--- src/rtl/regfile_pkg.sv ---
// Shared register-file types and defaults for the decode-stage operand read path.
package regfile_pkg;

  localparam int DEF_WIDTH  = 32;
  localparam int DEF_DEPTH  = 32;
  localparam int DEF_ADDR_W = $clog2(DEF_DEPTH);
  localparam int ZERO_IDX   = 0;

  typedef logic [DEF_ADDR_W-1:0] reg_idx_t;
  typedef logic [DEF_WIDTH-1:0]  xlen_t;

endpackage

--- src/rtl/regfile_rd_port.sv ---
// One read port: DEPTH:1 indexed select, write-first bypass, hardwired x0 and optional
// output register (RD_REG=1 captures on rd_en_i, otherwise purely combinational).
module regfile_rd_port
  import regfile_pkg::*;
#(
  parameter int WIDTH     = DEF_WIDTH,
  parameter int DEPTH     = DEF_DEPTH,
  parameter int ZERO_REG0 = 1,
  parameter int RD_REG    = 0,
  localparam int ADDR_W   = $clog2(DEPTH)
) (
  input  logic                         clk_i,
  input  logic                         rst_i,
  input  logic                         rd_en_i,
  input  logic                         we_i,
  input  logic [ADDR_W-1:0]            wr_addr_i,
  input  logic [WIDTH-1:0]             wr_data_i,
  input  logic [DEPTH-1:0][WIDTH-1:0]  regs_i,
  input  logic [ADDR_W-1:0]            rd_addr_i,
  output logic [WIDTH-1:0]             rd_data_o
);

  logic [WIDTH-1:0] eff;

  // Priority: hardwired zero beats bypass, bypass beats stored value.
  always_comb begin
    eff = regs_i[rd_addr_i];
    if (we_i && (wr_addr_i == rd_addr_i)) eff = wr_data_i;
    if ((ZERO_REG0 != 0) && (rd_addr_i == ADDR_W'(ZERO_IDX))) eff = '0;
  end

  if (RD_REG != 0) begin : g_reg
    logic [WIDTH-1:0] rd_q;
    logic [WIDTH-1:0] rd_d;

    assign rd_d = rd_en_i ? eff : rd_q;

    always_ff @(posedge clk_i or posedge rst_i) begin
      if (rst_i) rd_q <= '0;
      else       rd_q <= rd_d;
    end

    assign rd_data_o = rd_q;
  end else begin : g_comb
    logic unused_rd_en;
    assign unused_rd_en = rd_en_i;

    // Storage is already clear in reset, but the bypass path is not.
    assign rd_data_o = rst_i ? '0 : eff;

    if (ZERO_REG0 != 0) begin : g_zero_chk
      a_zero_reads_zero: assert property (@(posedge clk_i) disable iff (rst_i)
        (rd_addr_i == ADDR_W'(ZERO_IDX)) |-> (rd_data_o == '0));
    end
  end

endmodule

--- src/rtl/regfile_nrd.sv ---
// Decode-stage integer register file: DEPTH x WIDTH storage, one synchronous write port,
// NUM_RD independent read ports (see regfile_rd_port for bypass and registered-read behaviour).
module regfile_nrd
  import regfile_pkg::*;
#(
  parameter int WIDTH     = DEF_WIDTH,
  parameter int DEPTH     = DEF_DEPTH,
  parameter int NUM_RD    = 2,
  parameter int ZERO_REG0 = 1,
  parameter int RD_REG    = 0,
  localparam int ADDR_W   = $clog2(DEPTH)
) (
  input  logic                       clk,
  input  logic                       rst,
  input  logic                       we,
  input  logic [ADDR_W-1:0]          wr_addr,
  input  logic [WIDTH-1:0]           wr_data,
  input  logic                       rd_en,
  input  logic [NUM_RD*ADDR_W-1:0]   rd_addr,
  output logic [NUM_RD*WIDTH-1:0]    rd_data
);

  if (DEPTH < 2 || (DEPTH & (DEPTH - 1)) != 0) begin : g_bad_depth
    $error("regfile_nrd: DEPTH must be a power of two and at least 2");
  end
  if (NUM_RD < 1 || NUM_RD > 4) begin : g_bad_num_rd
    $error("regfile_nrd: NUM_RD must be in 1..4");
  end

  logic [DEPTH-1:0][WIDTH-1:0] regs_q;
  logic [DEPTH-1:0][WIDTH-1:0] regs_d;
  logic                        wr_ok;

  assign wr_ok = we && !((ZERO_REG0 != 0) && (wr_addr == ADDR_W'(ZERO_IDX)));

  always_comb begin
    regs_d = regs_q;
    if (wr_ok) regs_d[wr_addr] = wr_data;
  end

  always_ff @(posedge clk or posedge rst) begin
    if (rst) regs_q <= '0;
    else     regs_q <= regs_d;
  end

  for (genvar p = 0; p < NUM_RD; p++) begin : g_rd
    regfile_rd_port #(
      .WIDTH     (WIDTH),
      .DEPTH     (DEPTH),
      .ZERO_REG0 (ZERO_REG0),
      .RD_REG    (RD_REG)
    ) u_port (
      .clk_i     (clk),
      .rst_i     (rst),
      .rd_en_i   (rd_en),
      .we_i      (we),
      .wr_addr_i (wr_addr),
      .wr_data_i (wr_data),
      .regs_i    (regs_q),
      .rd_addr_i (rd_addr[p*ADDR_W +: ADDR_W]),
      .rd_data_o (rd_data[p*WIDTH +: WIDTH])
    );
  end

endmodule
--- config.mk ---
export PLATFORM = ihp-sg13g2
export DESIGN_NAME = regfile_nrd
export DESIGN_NICKNAME = d
export VERILOG_FILES = /design/src/rtl/regfile_pkg.sv /design/src/rtl/regfile_rd_port.sv /design/src/rtl/regfile_nrd.sv
export SDC_FILE = /design/constraint.sdc
export NUM_CORES = 2
export LEC_CHECK = 0
export ABC_CLOCK_PERIOD_IN_PS = 16800
export BUFFER_PORTS_ARGS = -buffer_cell sg13g2_buf_2
export CAP_MARGIN = 25
export CORE_ASPECT_RATIO = 1.1
export CORE_MARGIN = 22
export CORE_UTILIZATION = 45
export CTS_CLUSTER_DIAMETER = 30
export DETAILED_ROUTE_END_ITERATION = 12
export PLACE_DENSITY = 0.68
export SYNTH_ARGS = -nofsm -noshare
export SYNTH_HDL_FRONTEND = slang
export SYNTH_SLANG_ARGS = --single-unit
--- constraint.sdc ---
create_clock -name clk -period 16.8 [get_ports clk]
set_input_delay 0 -clock clk [delete_from_list [all_inputs] [get_ports clk]]
set_output_delay 0 -clock clk [all_outputs]
set_load 0.01 [all_outputs]
==> impl_metrics.toml <==
[synth]
synth_area_per_cell_sq_um = 25.09
yosysTopAreaCellShare_pct = 47.31
synth_cells = 4095
yosys_warnings = 1
yosysTopAreaCell = "dfrbpq_1"
synth.distinct_cells = 35
synth.area.top_cells = "dfrbpq_1, mux2_1, mux4_1, buf_8, buf_4"
synth_ff_type = "dfrbpq_1"
ys_ff_latch = 992
synth_area_sq_um = 102700
synthTopCellsByCount = "mux2_1, dfrbpq_1, mux4_1, o21ai_1"
syn-num-nets = 4146
yosysSeqAreaShare_pct = 47.31
synth.most_common_cell = "mux2_1"

[critical_path]
crit_type = "primary input to output port"
crit_end = "rd_data[54]"
cp-start-kind = "primary input"
r2r-start = "regs_q[462]"
end_kind = "output port"
r2r_cells = 1
crit_path_start = "rd_addr[5]"
ff2ff_setup_slack_ns = 16.33
arrival_ns = 3.58
r2r-end = "regs_q[462]"
critPathMaxFanout = 8
cp.required_ns = 16.80

[global_routing]
antenna_found_initial = 0
grt_max_degree = 17
globalRouteOverflowTotal = 0
grt_pass1_wl_um = 372200
grt_usage_pct = 12.30
grt_pass1_vias = 40160

[sta]
clock_skew_ns = 0
hold_viol_final = 0
tightest_slew_ns = 1.239
setup_viol = 0
relSlewSlack_pct = 50.57
timing.fmax_mhz = 279.6
setup_tns_ns = 0
finalCritPeriodShare_pct = 21.29
slew_violations = 0
setup_slack_ns = 13.22
finalCriticalPeriod_ns = 3.577
drv_fanout = 1
grt_setup_unrepaired = "false"

[routing]
drt_iter0_markers = 2750
first_pass_iters = 5
ant_nets = 0
drt-total-wl_um = 266100
drcViolationCount = 0
post_drt_wl_per_cell_um = 52.88
vias = 39340
via_per_inst = 7.819

[cts]
cts_max_level = 6
insertion_delay_ns = 0.43
cts_tree = "built"
ctsResizeCount = 0
numCtsBuffers = 364
cts_setup_buffers = 0
clockBufferDepth = 4
clkTransAtPathRegs_ns = 0.02
cts_sinks = 992
clock-root-buffer = "buf_16"

[flow_run]
drv_cap = 0

[placed_design]
gp_congestion = 0.5242
port_buffers = 113
dp_hpwl_um = 189100
dpl_worst_slack_ns = 13.30

[floorplanning]
start_util_pct = 45.25
die_height_um = 545.1
io_pins = 115
dieArea_sq_um = 272300
die-width_um = 499.6
num_rows = 132
core_sq_um = 227000
nWellTaps = 0

[pwr]
power.leakage_nw = 7768
ir_worst_vdd_uv = 1524
p_per_area_nw_per_um2 = 81.14

[cells_and_area]
insertedDiodeCount = 0
largestRegisters = "regs_q (992)"
utilization_pct = 53.65
largest_reg_flops = 992
drive_gt1_share_pct = 12.98
fill_cells = 11120
multi_input_area_sq_um = 46080
nets = 4865
largest_register = "regs_q"
seqCellArea_sq_um = 48600
syn_to_final_growth_pct = 18.56

[run_status]
outcome = "finished, violations left"
violations = "max-fanout violations"

[min_path]
hold_path_class = "primary input to asynchronous set/reset pin"
-- per-layer routing --
layer / share of wire [%] / wire length, um / track usage (%) / vias up
Metal3: 46 / 123700 / 20.49 / 1443
Metal2: 48 / 127400 / 28.37 / 19670
Metal5: 0.41 / 1103 / 0.1496 / -
Metal4: 5.2 / 13940 / 0.9675 / 38
Metal1: - / - / - / 18190
-- cell type report --
class,instances,area share (%)
inverter,9,0.04320
clock inverter,141,0.8148
timing repair buffer,869,5.592
sequential,992,39.90
multi-input combinational,2578,37.83
clock buffer,443,15.82
-- report_power, final --
group / switching [W] / total [W] / internal, W
clock network: 0.00125 / 0.00495 / 0.00370
registers: 0.000242 / 0.00404 / 0.00380
logic: 0.000349 / 0.000889 / 0.000539
total: 0.00184 / 0.00988 / 0.00803
-- per-stage QoR --
stage / std cells / power [W] / hold slack, ns / instance area, sq um
floorplan: 4095 / 0.004785 / 0.1896 / 102700
global placement: 4415 / 0.004890 / 0.2308 / 101000
detailed placement: 4415 / 0.004909 / 0.2297 / 101000
CTS: 5032 / 0.009837 / 0.01049 / 121800
global route: 5032 / 0.01007 / 0.05036 / 121800
finish: 5032 / 0.009883 / 0.1298 / 121800
-- repair_timing --
item | 4_1_cts | 5_1_grt
setup endpoints to repair | 0 | 0
hold buffers | 33 | 0
endpoints found under the hold margin | 524 | 0
-- worst min path at each step --
stage	endpoint	cells after the start	startpoint	slack, ns
floorplan	rd_data[44]	3	wr_data[12]	0.19
global placement	regs_q[908]	2	wr_data[12]	0.23
detailed placement	regs_q[130]	2	wr_data[2]	0.23
CTS	regs_q[672]	3	rst	0.01
global route	regs_q[672]	3	rst	0.05
finish	regs_q[672]	3	rst	0.13
-- logic make-up after synthesis --
kind of cell	count (synthesis)	synth area share, %
compound gates	308	3.120
flops	992	47.31
simple gates	654	5.611
mux	1607	36.00
buf+inv	525	7.838
xor+xnor	9	0.1272
-- placed cells by master (no fill, tap or decap), drive strengths merged, types with 31 or more instances in the layout --
cell / netlist / routed
nand3: 87 / 87
buf: 516 / 1279
nand4: 37 / 37
nor2b: 37 / 37
nor2: 152 / 152
mux4: 392 / 392
nand2b: 57 / 57
dlygate4sd3: 0 / 33
or4: 31 / 31
nand2: 152 / 152
inv: 9 / 150
a221oi: 66 / 66
dfrbpq: 992 / 992
o21ai: 187 / 187
mux2: 1215 / 1215
-- worst max-delay path, stage by stage --
cell and delay [ns]:
buf_2 0.10, buf_1 0.20, buf_1 0.26, buf_1 0.33, buf_1 0.30, buf_1 0.28, buf_1 0.30, buf_1 0.30
buf_1 0.35, buf_1 0.35, mux2_1 0.23, a221oi_1 0.20, or4_1 0.15, o21ai_1 0.11, buf_2 0.12
(Power assumes the default switching activity.)
